<file path="src/rtl/prod_accum.sv">
// prod_accum: sums groups of N unsigned products taken over a valid/ready
// handshake and holds each finished group sum until downstream takes it.
// A flush closes a partial group early; an empty group never produces a result.
//
// state | meaning
// ------+-----------------------------------------------------------------
// ACC   | accepting products, acc/idx hold the running partial group
// HOLD  | sum/cnt presented with out_valid=1, input stalled until out_ready

module prod_accum #(
   parameter int PW = 6,
   parameter int N  = 4,
   parameter int AW = 8
) (
   input  logic          clk,
   input  logic          rst,
   input  logic          in_valid,
   output logic          in_ready,
   input  logic [PW-1:0] prod,
   input  logic          flush,
   output logic          out_valid,
   input  logic          out_ready,
   output logic [AW-1:0] sum,
   output logic [4:0]    cnt
);

   typedef enum logic {
      ACC  = 1'b0,
      HOLD = 1'b1
   } state_t;

   localparam logic [4:0] LAST = 5'(N - 1);

   state_t        state;
   logic [AW-1:0] acc;
   logic [4:0]    idx;
   logic [AW-1:0] prod_ext;

   assign prod_ext = AW'(prod);

   // Input is accepted only while accumulating; no dependence on in_valid.
   assign in_ready = (state == ACC);

   // Group accumulation, group close (full, flush, or flush with product) and output hold.
   always_ff @(posedge clk) begin
      if (rst) begin
         state     <= ACC;
         acc       <= '0;
         idx       <= '0;
         out_valid <= 1'b0;
         sum       <= '0;
         cnt       <= '0;
      end else begin
         case (state)
            ACC: begin
               if (in_valid) begin
                  if (flush || (idx == LAST)) begin
                     sum       <= acc + prod_ext;
                     cnt       <= idx + 5'd1;
                     acc       <= '0;
                     idx       <= '0;
                     out_valid <= 1'b1;
                     state     <= HOLD;
                  end else begin
                     acc <= acc + prod_ext;
                     idx <= idx + 5'd1;
                  end
               end else if (flush && (idx != 5'd0)) begin
                  sum       <= acc;
                  cnt       <= idx;
                  acc       <= '0;
                  idx       <= '0;
                  out_valid <= 1'b1;
                  state     <= HOLD;
               end
            end
            HOLD: begin
               if (out_ready) begin
                  out_valid <= 1'b0;
                  state     <= ACC;
               end
            end
            default: begin
               state     <= ACC;
               out_valid <= 1'b0;
            end
         endcase
      end
   end

endmodule

</file>
<file path="config.mk">
export PLATFORM = asap7
export DESIGN_NAME = prod_accum
export DESIGN_NICKNAME = d
export VERILOG_FILES = /design/src/rtl/prod_accum.sv
export SDC_FILE = /design/constraint.sdc
export NUM_CORES = 1
export LEC_CHECK = 0
export ABC_AREA = 1
export BUFFER_PORTS_ARGS = -buffer_cell BUFx3_ASAP7_75t_R
export CAP_MARGIN = 20
export CORE_UTILIZATION = 32
export CORNER = WC
export CTS_BUF_LIST = BUFx16f_ASAP7_75t_R
export DETAILED_ROUTE_END_ITERATION = 7
export SKIP_LAST_GASP = 1
export SYNTH_ARGS = -nofsm -noshare
export SYNTH_HDL_FRONTEND = slang
export SYNTH_SLANG_ARGS = --single-unit
export TNS_END_PERCENT = 50
</file>
<file path="constraint.sdc">
# times in ps, capacitances in fF
create_clock -name clk -period 450 [get_ports clk]
set_clock_uncertainty 15 [all_clocks]
set_input_delay 22.5 -clock clk [delete_from_list [all_inputs] [get_ports clk]]
set_output_delay 22.5 -clock clk [all_outputs]
set_load 1 [all_outputs]
</file>
==> metrics.txt, run 1 <==
# TYPE chip_impl_metric gauge
chip_impl_metric{name="cp_data_arrival_time",unit="ps"} 421
chip_impl_info{name="worstReg2RegEnd",value="acc[2]"} 1
chip_impl_metric{name="cts_buffers",unit=""} 3
chip_impl_info{name="run_status",value="finished clean"} 1
chip_impl_metric{name="finalPower",unit="mW"} 0.162
chip_impl_info{name="crit_path_end_kind",value="register"} 1
chip_impl_metric{name="first_pass_iters",unit=""} 2
chip_impl_metric{name="finalSetupTns",unit="ps"} 0
chip_impl_metric{name="yosysWarnings",unit=""} 1
chip_impl_metric{name="max_slew.worst_pin.slew",unit="ps"} 182
chip_impl_metric{name="gr-total-overflow",unit=""} 0
chip_impl_metric{name="cts.clk_slew.worst_paths",unit="ps"} 18
chip_impl_metric{name="comb_power_share",unit="%"} 23.6
chip_impl_metric{name="clock_network_fraction_of_design_power",unit="%"} 35.6
chip_impl_metric{name="share_seq_of_total_power",unit="%"} 40.7
chip_impl_info{name="worst_setup_path_start_kind",value="register"} 1
chip_impl_metric{name="io_buffer_count",unit=""} 25
chip_impl_metric{name="count_of_antenna_diodes_in_the_layout",unit=""} 0
chip_impl_metric{name="grt_usage",unit="%"} 4.96
chip_impl_metric{name="ys_types",unit=""} 27
chip_impl_metric{name="maxClockFrequency",unit="MHz"} 2480
chip_impl_metric{name="post_cts_hold_buffer_count",unit=""} 0
chip_impl_metric{name="die_width",unit="µm"} 11.4
chip_impl_info{name="cp-endpoint",value="acc[2]"} 1
chip_impl_metric{name="post_route_clock_period_utilization",unit="%"} 89.6
chip_impl_metric{name="timing.critical_path.required",unit="ps"} 468
chip_impl_metric{name="fraction_of_final_layout_cells_with_drive_strength_greater_than_1",unit="%"} 29.1
chip_impl_metric{name="timing.final.hold_violations",unit=""} 0
chip_impl_info{name="post-synth-top-area-cell",value="DFFHQNx1"} 1
chip_impl_metric{name="finalWirelength",unit="µm"} 511
chip_impl_metric{name="routed_wire_length_per_instance",unit="µm"} 1.49
chip_impl_metric{name="vdd_ir_drop_max",unit="µV"} 1890
chip_impl_metric{name="hold_worst_slack",unit="ps"} 1.11
chip_impl_metric{name="synth-seq-cells",unit=""} 28
chip_impl_metric{name="detailedRoute.firstIterationViolations",unit=""} 32
chip_impl_metric{name="grt_max_degree",unit=""} 18
chip_impl_metric{name="p_switching",unit="mW"} 0.0441
chip_impl_metric{name="floorplan.core_area",unit="µm²"} 85.8
chip_impl_metric{name="drt-vias-per-instance",unit=""} 5.78
chip_impl_metric{name="drv_slew",unit=""} 0
chip_impl_metric{name="design.die.area",unit="µm²"} 130
chip_impl_metric{name="cell_internal_pwr",unit="mW"} 0.117
chip_impl_metric{name="reg2reg_setup_slack",unit="ps"} 47
chip_impl_metric{name="groute.layer.m4.usage",unit="%"} 1.02
chip_impl_metric{name="grt_util_m2",unit="%"} 12.0
chip_impl_metric{name="reg2reg_depth",unit=""} 9
chip_impl_metric{name="gp_congestion",unit=""} 0.541
chip_impl_metric{name="placementRows",unit=""} 34
chip_impl_metric{name="syn_area_per_cell",unit="µm²"} 0.115
chip_impl_info{name="mostFrequentLayoutCells",value="INVx1, DFFHQNx1, NOR2x1, BUFx3, AOI21x1"} 1
chip_impl_metric{name="critical_path.max_stage_delay",unit="ps"} 72
chip_impl_metric{name="clock_sink_count",unit=""} 28
chip_impl_metric{name="max-cap-violations",unit=""} 0
chip_impl_metric{name="power.density_cell_area",unit="mW/mm²"} 4870
chip_impl_metric{name="detailed_place_hpwl",unit="µm"} 409
chip_impl_info{name="setup.worst_path.class",value="reg -> reg"} 1
chip_impl_metric{name="syn_inst_count",unit=""} 246
chip_impl_metric{name="die_height",unit="µm"} 11.4
chip_impl_metric{name="routed-wl-m4",unit="µm"} 32
chip_impl_metric{name="crit_path_max_fanout",unit=""} 4
chip_impl_metric{name="ys_seq_area_share",unit="%"} 28.8
chip_impl_metric{name="grt_pass1_wl",unit="µm"} 850
chip_impl_info{name="rsz0062_at_grt",value="no"} 1
chip_impl_metric{name="vias",unit=""} 1983
chip_impl_metric{name="worst_slew_margin_rel",unit="%"} 43.2
chip_impl_metric{name="power_leakage",unit="nW"} 409
chip_impl_metric{name="synth.cell_area",unit="µm²"} 28.3
chip_impl_metric{name="wl_m3",unit="µm"} 241
chip_impl_metric{name="final_net_count",unit=""} 288
chip_impl_metric{name="net_count_synth",unit=""} 258
chip_impl_metric{name="global_route.usage.m3",unit="%"} 9.52
chip_impl_info{name="crit_slowest_cell",value="DFFHQNx1"} 1
chip_impl_metric{name="cts-resized-gates",unit=""} 0
chip_impl_info{name="worstHoldPathType",value="in -> reg"} 1
chip_impl_info{name="cp_cell_sequence",value="INVx1 -> NAND2x1 -> INVx1 -> FAx1 -> INVx1 -> XOR2x2 -> NOR2x1 -> AND3x1 -> OA21x2"} 1
chip_impl_metric{name="buffers_from_clock_root_to_sink_at_most",unit=""} 2
chip_impl_metric{name="io-pin-count",unit=""} 26
chip_impl_metric{name="drt.antenna.violating_nets",unit=""} 0
chip_impl_metric{name="cts_htree_levels",unit=""} 1
chip_impl_metric{name="setup_viol",unit=""} 0
chip_impl_info{name="worst_r2r_startpoint",value="acc[0]"} 1
chip_impl_metric{name="netSwitchingFraction",unit="%"} 27.2
chip_impl_metric{name="grt_pass1_vias",unit=""} 1813
chip_impl_metric{name="layout_min_cycle_time",unit="ps"} 403
chip_impl_info{name="grt-busiest-layer",value="M2"} 1
chip_impl_metric{name="postCtsSetupBuffers",unit=""} 0
chip_impl_info{name="synth.top_cells.by_area",value="DFFHQNx1, AOI21x1, NOR2x1"} 1
chip_impl_info{name="critical_path.startpoint",value="acc[0]"} 1
chip_impl_info{name="final_common_cell",value="INVx1"} 1
chip_impl_metric{name="netlist.area_leader.share",unit="%"} 28.8
chip_impl_metric{name="m2_length",unit="µm"} 222
chip_impl_info{name="cts_tree",value="built"} 1
chip_impl_metric{name="route.detailed.drc",unit=""} 0
chip_impl_metric{name="synthToLayoutAreaGrowth",unit="%"} 17.5
chip_impl_info{name="cp_common_cell",value="INVx1"} 1
chip_impl_info{name="clk_root_buffer_cell",value="BUFx16f"} 1
chip_impl_metric{name="initial_utilization",unit="%"} 33.0
chip_impl_metric{name="clock_latency",unit="ps"} 53
cell usage after synthesis:
| master | instances |
|---|---|
| FAx1 | 1 |
| AOI21x1 | 24 |
| BUFx12f | 1 |
| NAND3x1 | 1 |
| AO21x1 | 15 |
| AOI22x1 | 1 |
| OAI21x1 | 15 |
| BUFx2 | 9 |
| OR2x2 | 4 |
| INVx4 | 1 |
| INVx1 | 43 |
| OR3x1 | 4 |
| AND2x2 | 12 |
| XNOR2x2 | 1 |
| AO21x2 | 1 |
| BUFx4f | 1 |
| NOR2x1 | 25 |
| AOI211x1 | 5 |
| XOR2x2 | 7 |
| AND3x1 | 4 |
| OAI22x1 | 4 |
| OA21x2 | 12 |
| INVx2 | 1 |
| DFFHQNx1 | 28 |
| NOR2x2 | 1 |
| NAND2x1 | 23 |
| OR4x1 | 2 |
power groups by stage:
stage	Clock [mW]	Combinational [mW]	Sequential (mW)
6_report	0.0577	0.0383	0.0660
3_3_place_gp	0	0.0385	0.0676
5_1_grt	0.0594	0.0406	0.0662
3_5_place_dp	0	0.0386	0.0676
4_1_cts	0.0580	0.0387	0.0661
2_1_floorplan	0	0.0304	0.0671
metrics by stage:
stage               instances  instance area, µm²  worst slack, ps  utilization (%)
CTS                       343                33.3             47.2             38.8
global route              343                33.3             32.3             38.8
floorplan                 246                28.3             43.8                -
detailed placement        339                32.3             43.3             37.6
global placement          339                32.3             47.2             37.6
finish                    343                33.3             47.0             38.8
critical path, delay by kind of cell, from the launching register on:
family	cells	cell delay (ps)
buffers and inverters	3	97
AO/OA/AOI/OAI	1	32
XOR/XNOR	1	47
AND/OR/NAND/NOR	3	90
flip-flops	1	72
adder cells (fa/ha/maj)	1	30
cell type report:
class                      count  area [µm²]
fill                         445        52.5
multi-input combinational    162        17.1
sequential                    28        8.16
timing repair buffer          36        2.99
inverter                      45        2.03
tap                           68        1.98
clock buffer                   3       0.962
clock inverter                 1      0.0583
layer usage:
layer | vias up | share of wire [%]
M1 | 837 | -
M2 | 1048 | 43
M3 | 82 | 47
M4 | 16 | 6.3
M5 | 0 | 2.9
M6 | 0 | 0
M7 | - | 0
worst min path at each step:
stage	from	cells past startpoint	end	slack, ps
finish	out_ready	3	state	1
global placement	out_ready	3	state	58
global route	out_ready	3	state	1
detailed placement	out_ready	3	state	58
floorplan	out_ready	2	state	33
CTS	out_ready	3	state	0.4
flip-flops by register name, summed over array words and instances (netlist names):
signal,count
idx,5
out_valid,1
acc,8
sum,8
state,1
cnt,5
kinds of logic (layout without fill, tap and decap cells):
group / Yosys count / count (layout) / synth area share [%]
AOI/OAI and AO/OA: 77 / 77 / 31.1
xor gates and xnor gates: 8 / 8 / 4.53
adders and majority gates: 1 / 1 / 0.721
buffers and inverters: 56 / 85 / 10.8
DFF: 28 / 28 / 28.8
and+or+nand+nor: 76 / 76 / 24.0
Note: power is estimated with default switching activity, not from simulation.
==> run 2, diff against run 1 <==
--- a/config.mk
+++ b/config.mk
@@ -6,12 +6,12 @@
 export NUM_CORES = 1
 export LEC_CHECK = 0
 export ABC_AREA = 1
-export BUFFER_PORTS_ARGS = -buffer_cell BUFx3_ASAP7_75t_R
 export CAP_MARGIN = 20
 export CORE_UTILIZATION = 32
 export CORNER = WC
 export CTS_BUF_LIST = BUFx16f_ASAP7_75t_R
 export DETAILED_ROUTE_END_ITERATION = 7
+export DONT_BUFFER_PORTS = 1
 export SKIP_LAST_GASP = 1
 export SYNTH_ARGS = -nofsm -noshare
 export SYNTH_HDL_FRONTEND = slang
==> metrics.txt, run 2 (same netlist as run 1, synthesis figures left out) <==
# TYPE chip_impl_metric gauge
chip_impl_metric{name="placed_cells",unit=""} 310
chip_impl_metric{name="wl_m3",unit="µm"} 232
chip_impl_metric{name="reg2reg_setup_slack",unit="ps"} 22
chip_impl_metric{name="cts.clk_slew.worst_paths",unit="ps"} 18
chip_impl_metric{name="finalSetupTns",unit="ps"} 0
chip_impl_metric{name="timing.critical_path.required",unit="ps"} 465
chip_impl_info{name="clk_root_buffer_cell",value="BUFx16f"} 1
chip_impl_metric{name="timing.final.hold_violations",unit=""} 0
chip_impl_metric{name="count_of_antenna_diodes_in_the_layout",unit=""} 0
chip_impl_metric{name="routed_wire_length_per_instance",unit="µm"} 1.60
chip_impl_metric{name="gp_congestion",unit=""} 0.556
chip_impl_metric{name="placementRows",unit=""} 34
chip_impl_metric{name="layout_min_cycle_time",unit="ps"} 428
chip_impl_info{name="cp_cell_sequence",value="NOR2x1 -> AO21x2 -> NOR2x1 -> NOR2x2 -> BUFx2 -> OA21x2 -> AOI21x1"} 1
chip_impl_metric{name="crit_path_max_fanout",unit=""} 10
chip_impl_metric{name="maxClockFrequency",unit="MHz"} 2340
chip_impl_info{name="worstHoldPathType",value="in -> reg"} 1
chip_impl_metric{name="grt_usage",unit="%"} 4.95
chip_impl_metric{name="drv_slew",unit=""} 0
chip_impl_metric{name="seq_area",unit="µm²"} 8.16
chip_impl_metric{name="io-pin-count",unit=""} 26
chip_impl_metric{name="detailed_place_hpwl",unit="µm"} 406
chip_impl_metric{name="synthToLayoutAreaGrowth",unit="%"} 9.53
chip_impl_metric{name="cts_htree_levels",unit=""} 1
chip_impl_metric{name="drt-vias-per-instance",unit=""} 5.76
chip_impl_info{name="whs_endpoint",value="cnt[2]"} 1
chip_impl_metric{name="vdd_ir_drop_max",unit="µV"} 1780
chip_impl_metric{name="reg2reg_depth",unit=""} 7
chip_impl_metric{name="detailedRoute.firstIterationViolations",unit=""} 44
chip_impl_metric{name="power_leakage",unit="nW"} 358
chip_impl_info{name="worstReg2RegEnd",value="sum[7]"} 1
chip_impl_info{name="cp_common_cell",value="NOR2x1"} 1
chip_impl_info{name="mostFrequentLayoutCells",value="INVx1, DFFHQNx1, NOR2x1, AOI21x1, NAND2x1"} 1
chip_impl_metric{name="die_width",unit="µm"} 11.4
chip_impl_metric{name="gr-total-overflow",unit=""} 0
chip_impl_metric{name="io_buffer_count",unit=""} 0
chip_impl_info{name="worst_r2r_startpoint",value="idx[0]"} 1
chip_impl_metric{name="max-cap-violations",unit=""} 0
chip_impl_metric{name="grt_pass1_wl",unit="µm"} 839
chip_impl_info{name="run_status",value="finished clean"} 1
chip_impl_metric{name="initial_utilization",unit="%"} 33.0
chip_impl_metric{name="finalNonFillerCells",unit=""} 317
chip_impl_metric{name="fillers",unit=""} 447
chip_impl_metric{name="clock_latency",unit="ps"} 52
chip_impl_metric{name="clock_sink_count",unit=""} 28
chip_impl_info{name="cts_tree",value="built"} 1
chip_impl_info{name="rsz0062_at_grt",value="no"} 1
chip_impl_info{name="hp-start",value="in_valid"} 1
chip_impl_info{name="setup.worst_path.class",value="reg -> reg"} 1
chip_impl_metric{name="power.density_cell_area",unit="mW/mm²"} 4990
chip_impl_metric{name="vias",unit=""} 1826
chip_impl_metric{name="post_route_clock_period_utilization",unit="%"} 95.1
chip_impl_info{name="final_common_cell",value="INVx1"} 1
chip_impl_metric{name="grt_max_degree",unit=""} 17
chip_impl_metric{name="buffers_from_clock_root_to_sink_at_most",unit=""} 2
chip_impl_info{name="biggestRegsByFlops",value="acc: 8 flops, sum: 8 flops"} 1
chip_impl_info{name="worst_setup_path_start_kind",value="register"} 1
chip_impl_metric{name="post-route-util",unit="%"} 36.2
chip_impl_metric{name="m2_length",unit="µm"} 225
chip_impl_metric{name="grt_pass1_vias",unit=""} 1776
chip_impl_metric{name="cts_buffers",unit=""} 3
chip_impl_info{name="crit_path_end_kind",value="register"} 1
chip_impl_metric{name="worst_slew_margin_rel",unit="%"} 42.7
chip_impl_metric{name="postCtsSetupBuffers",unit=""} 0
chip_impl_info{name="crit_slowest_cell",value="DFFHQNx1"} 1
chip_impl_metric{name="total_area_of_multi_input_combinational_cells",unit="µm²"} 17.1
chip_impl_metric{name="max_slew.worst_pin.slew",unit="ps"} 184
chip_impl_metric{name="final_net_count",unit=""} 262
chip_impl_metric{name="drt.antenna.violating_nets",unit=""} 0
chip_impl_metric{name="critical_path.max_stage_delay",unit="ps"} 99
chip_impl_metric{name="cp_data_arrival_time",unit="ps"} 443
chip_impl_metric{name="number_of_cells_traversed_by_the_worst_hold_path",unit=""} 3
chip_impl_metric{name="routed-wl-m4",unit="µm"} 33
chip_impl_metric{name="fraction_of_final_layout_cells_with_drive_strength_greater_than_1",unit="%"} 21.7
chip_impl_metric{name="first_pass_iters",unit=""} 2
chip_impl_metric{name="finalWirelength",unit="µm"} 507
chip_impl_metric{name="route.detailed.drc",unit=""} 0
chip_impl_metric{name="die_height",unit="µm"} 11.4
chip_impl_metric{name="floorplan.core_area",unit="µm²"} 85.8
chip_impl_metric{name="design.die.area",unit="µm²"} 130
chip_impl_metric{name="setup_viol",unit=""} 0
-- run 2: cell count changes in the layout (fill, tap and decap cells not counted) --
cell / before / now
BUFx3: 25 / 0
BUFx2: 11 / 10
-- run 2: repair_timing --
item,CTS,global route
hold buffers,3,0
endpoints found under the hold margin,22,0
gates resized for setup,0,0
-- run 2: cell type report --
| class | count | share of cell area (%) |
|---|---|---|
| Tap cell | 68 | 6.39 |
| Multi-Input combinational cell | 162 | 55.1 |
| Clock inverter | 1 | 0.188 |
| Timing Repair Buffer | 10 | 2.35 |
| Clock buffer | 3 | 3.10 |
| Sequential cell | 28 | 26.3 |
| Inverter | 45 | 6.54 |
-- run 2: worst max-delay path: cells and delay by family, from the launching register on --
family	cells	cell delay [ps]
and+or+nand+nor	3	117
AOI/OAI and AO/OA	3	113
DFF	1	99
buffers and inverters	1	58
-- run 2: worst max path at each step --
stage	end	depth (start not counted)	startpoint	slack [ps]
after floorplan	sum[4]	7	idx[3]	44
after global placement	sum[4]	7	idx[0]	33
after detailed placement	sum[5]	7	idx[0]	22
after CTS	sum[5]	7	idx[0]	24
after global routing	sum[5]	7	idx[0]	4
final	sum[7]	7	idx[0]	22
-- run 2: stage by stage --
| stage | cell area [µm²] | power, mW | setup slack (ps) | hold slack (ps) |
|---|---|---|---|---|
| floorplan | 28.3 | 0.0975 | 43.8 | 33.0 |
| finish | 31.0 | 0.155 | 22.1 | 2.48 |
| CTS | 31.0 | 0.156 | 24.3 | 0.989 |
| detailed placement | 29.8 | 0.0981 | 22.5 | 1.67 |
| global placement | 29.8 | 0.0979 | 32.7 | 1.76 |
| global route | 31.0 | 0.159 | 4.42 | 2.07 |
-- run 2: per-layer routing --
| metal | vias to the layer above | global-route usage, % | share of wire [%] |
|---|---|---|---|
| M7 | - | 0 | 0 |
| M6 | 0 | 0 | 0 |
| M5 | 0 | 1.62 | 3.0 |
| M4 | 15 | 1.62 | 6.5 |
| M3 | 49 | 9.41 | 46 |
| M2 | 977 | 11.5 | 44 |
| M1 | 785 | - | - |
-- run 2: report_power, final --
group	leakage [nW]	total [mW]	internal, mW	switching (mW)
logic	262	0.0317	0.0128	0.0186
registers	74.6	0.0660	0.0635	0.00246
clock network	21.9	0.0569	0.0366	0.0203
==> run 3, diff against run 2 <==
--- a/config.mk
+++ b/config.mk
@@ -6,12 +6,13 @@
 export NUM_CORES = 1
 export LEC_CHECK = 0
 export ABC_AREA = 1
+export BUFFER_PORTS_ARGS = -buffer_cell BUFx3_ASAP7_75t_R
 export CAP_MARGIN = 20
+export CORE_MARGIN = 0.75
 export CORE_UTILIZATION = 32
 export CORNER = WC
 export CTS_BUF_LIST = BUFx16f_ASAP7_75t_R
 export DETAILED_ROUTE_END_ITERATION = 7
-export DONT_BUFFER_PORTS = 1
 export SKIP_LAST_GASP = 1
 export SYNTH_ARGS = -nofsm -noshare
 export SYNTH_HDL_FRONTEND = slang
==> metrics.txt, run 3 (same netlist as run 1, synthesis figures left out) <==
# TYPE chip_impl_metric gauge
chip_impl_info{name="biggestRegsByFlops",value="acc: 8 flops, sum: 8 flops"} 1
chip_impl_metric{name="drt-vias-per-instance",unit=""} 5.63
chip_impl_metric{name="vdd_ir_drop_max",unit="µV"} 1630
chip_impl_info{name="cts_tree",value="built"} 1
chip_impl_metric{name="count_of_buffering_cells_on_the_critical_path_with_inverters_included",unit=""} 1
chip_impl_metric{name="die_height",unit="µm"} 10.9
chip_impl_info{name="whs_endpoint",value="state"} 1
chip_impl_metric{name="die_width",unit="µm"} 10.9
chip_impl_info{name="hp-start",value="out_ready"} 1
chip_impl_info{name="crit_slowest_cell",value="DFFHQNx1"} 1
chip_impl_metric{name="reg2reg_depth",unit=""} 7
chip_impl_metric{name="cts.clk_slew.worst_paths",unit="ps"} 18
chip_impl_metric{name="gr-total-overflow",unit=""} 0
chip_impl_metric{name="synthToLayoutAreaGrowth",unit="%"} 16.7
chip_impl_metric{name="reg2reg_setup_slack",unit="ps"} 33
chip_impl_metric{name="final_net_count",unit=""} 285
chip_impl_info{name="setup.worst_path.class",value="reg -> reg"} 1
chip_impl_metric{name="max-cap-violations",unit=""} 0
chip_impl_metric{name="detailed_place_hpwl",unit="µm"} 396
chip_impl_metric{name="grt_pass1_vias",unit=""} 1880
chip_impl_metric{name="clock_sink_count",unit=""} 28
chip_impl_metric{name="maxClockFrequency",unit="MHz"} 2400
chip_impl_info{name="rsz0062_at_grt",value="no"} 1
chip_impl_metric{name="timing.critical_path.required",unit="ps"} 465
chip_impl_metric{name="drt.antenna.violating_nets",unit=""} 0
chip_impl_metric{name="critical_path.max_stage_delay",unit="ps"} 93
chip_impl_metric{name="cts_buffers",unit=""} 3
chip_impl_metric{name="cts-resized-gates",unit=""} 0
chip_impl_metric{name="route.detailed.drc",unit=""} 0
chip_impl_metric{name="first_pass_iters",unit=""} 3
chip_impl_metric{name="place_ws",unit="ps"} 32.4
chip_impl_metric{name="max_slew.worst_pin.slew",unit="ps"} 175
chip_impl_metric{name="fraction_of_final_layout_cells_with_drive_strength_greater_than_1",unit="%"} 28.3
chip_impl_metric{name="buffers_from_clock_root_to_sink_at_most",unit=""} 2
chip_impl_metric{name="vias",unit=""} 1915
chip_impl_metric{name="grt_max_degree",unit=""} 18
chip_impl_metric{name="power.density_cell_area",unit="mW/mm²"} 4860
chip_impl_metric{name="layout_min_cycle_time",unit="ps"} 417
chip_impl_metric{name="grt_pass1_wl",unit="µm"} 833
chip_impl_info{name="crit_family",value="compound AO/OA/AOI/OAI gates"} 1
chip_impl_metric{name="placementRows",unit=""} 34
chip_impl_metric{name="count_of_antenna_diodes_in_the_layout",unit=""} 0
chip_impl_info{name="cp_common_cell",value="AOI21x1"} 1
chip_impl_info{name="mostFrequentLayoutCells",value="INVx1, DFFHQNx1, NOR2x1, BUFx3, AOI21x1"} 1
chip_impl_info{name="cp_cell_sequence",value="AND2x2 -> AOI21x1 -> OAI21x1 -> NOR2x2 -> BUFx2 -> OA21x2 -> AOI21x1"} 1
chip_impl_metric{name="cp_data_arrival_time",unit="ps"} 432
chip_impl_metric{name="cts_htree_levels",unit=""} 1
chip_impl_metric{name="routed_wire_length_per_instance",unit="µm"} 1.42
chip_impl_metric{name="io_buffer_count",unit=""} 25
chip_impl_metric{name="placed_cells",unit=""} 336
chip_impl_metric{name="finalSetupTns",unit="ps"} 0
chip_impl_metric{name="detailedRoute.firstIterationViolations",unit=""} 44
chip_impl_metric{name="crit_path_max_fanout",unit=""} 10
chip_impl_metric{name="fin_ws",unit="ps"} 33.1
chip_impl_info{name="worstReg2RegEnd",value="sum[5]"} 1
chip_impl_metric{name="setup_viol",unit=""} 0
chip_impl_metric{name="finalNonFillerCells",unit=""} 340
chip_impl_info{name="run_status",value="finished clean"} 1
chip_impl_metric{name="postCtsSetupBuffers",unit=""} 0
chip_impl_metric{name="post_route_clock_period_utilization",unit="%"} 92.6
chip_impl_metric{name="hold_worst_slack",unit="ps"} 0.854
chip_impl_metric{name="gp_congestion",unit=""} 0.549
chip_impl_info{name="final_common_cell",value="INVx1"} 1
chip_impl_metric{name="floorplan.core_area",unit="µm²"} 86.3
chip_impl_metric{name="post_cts_hold_buffer_count",unit=""} 0
chip_impl_info{name="worst_setup_path_start_kind",value="register"} 1
chip_impl_metric{name="number_of_cells_traversed_by_the_worst_hold_path",unit=""} 3
chip_impl_metric{name="io-pin-count",unit=""} 26
chip_impl_metric{name="worst_slew_margin_rel",unit="%"} 45.4
chip_impl_info{name="clk_root_buffer_cell",value="BUFx16f"} 1
chip_impl_metric{name="clock_latency",unit="ps"} 52
chip_impl_metric{name="grt_usage",unit="%"} 5.20
chip_impl_metric{name="finalPower",unit="mW"} 0.161
chip_impl_info{name="worstHoldPathType",value="in -> reg"} 1
chip_impl_metric{name="initial_utilization",unit="%"} 32.8
chip_impl_info{name="crit_path_end_kind",value="register"} 1
chip_impl_metric{name="power_leakage",unit="nW"} 406
chip_impl_metric{name="timing.final.hold_violations",unit=""} 0
chip_impl_metric{name="finalWirelength",unit="µm"} 484
chip_impl_metric{name="drv_slew",unit=""} 0
chip_impl_info{name="worst_r2r_startpoint",value="idx[1]"} 1
chip_impl_metric{name="design.die.area",unit="µm²"} 119
==> run 3: changes by cell type in the layout (fill, tap and decap cells not counted), sizes merged <==
cell and delta:
BUF +23
==> run 3: layer usage <==
| layer | up-vias | track usage, % | routed length [µm] |
|---|---|---|---|
| M7 | - | 0 | 0 |
| M6 | 0 | 0 | 0 |
| M5 | 0 | 1.36 | 9 |
| M4 | 12 | 1.17 | 22 |
| M3 | 57 | 9.67 | 225 |
| M2 | 1014 | 13.0 | 226 |
| M1 | 832 | - | - |
==> run 3: final cells by class <==
type | count | area [µm²]
clock buffers | 3 | 0.962
clock inverters | 1 | 0.0583
fillers | 449 | 53.2
inverters | 45 | 2.03
multi-input cells | 162 | 17.1
flip-flops and latches | 28 | 8.16
well taps | 68 | 1.98
repair buffers | 33 | 2.77
==> run 3: per-stage QoR <==
step	area, µm²	utilization [%]
after floorplan	28.3	-
after global placement	32.0	37.1
after detailed placement	32.0	37.1
after CTS	33.1	38.3
after global routing	33.1	38.3
final	33.1	38.3
==> run 3: tightest hold or removal path, cell delays in order <==
cell,delay (ps)
BUFx3,19
NOR2x1,11
OA21x2,34
==> run 3: power breakdown <==
part / total, mW / switching (mW) / internal, mW
Clock: 0.0573 / 0.0206 / 0.0366
Combinational: 0.0374 / 0.0201 / 0.0170
Sequential: 0.0661 / 0.00259 / 0.0635
Total: 0.161 / 0.0433 / 0.117
==> run 3: how the worst max path moves through the flow <==
stage / startpoint / endpoint / slack (ps) / cells past startpoint
after floorplan: idx[3] / sum[4] / 44 / 7
after global placement: acc[0] / acc[2] / 37 / 9
after detailed placement: idx[1] / sum[5] / 32 / 7
after CTS: idx[1] / sum[5] / 34 / 7
after global routing: idx[1] / sum[6] / 14 / 7
final: idx[1] / sum[5] / 33 / 7
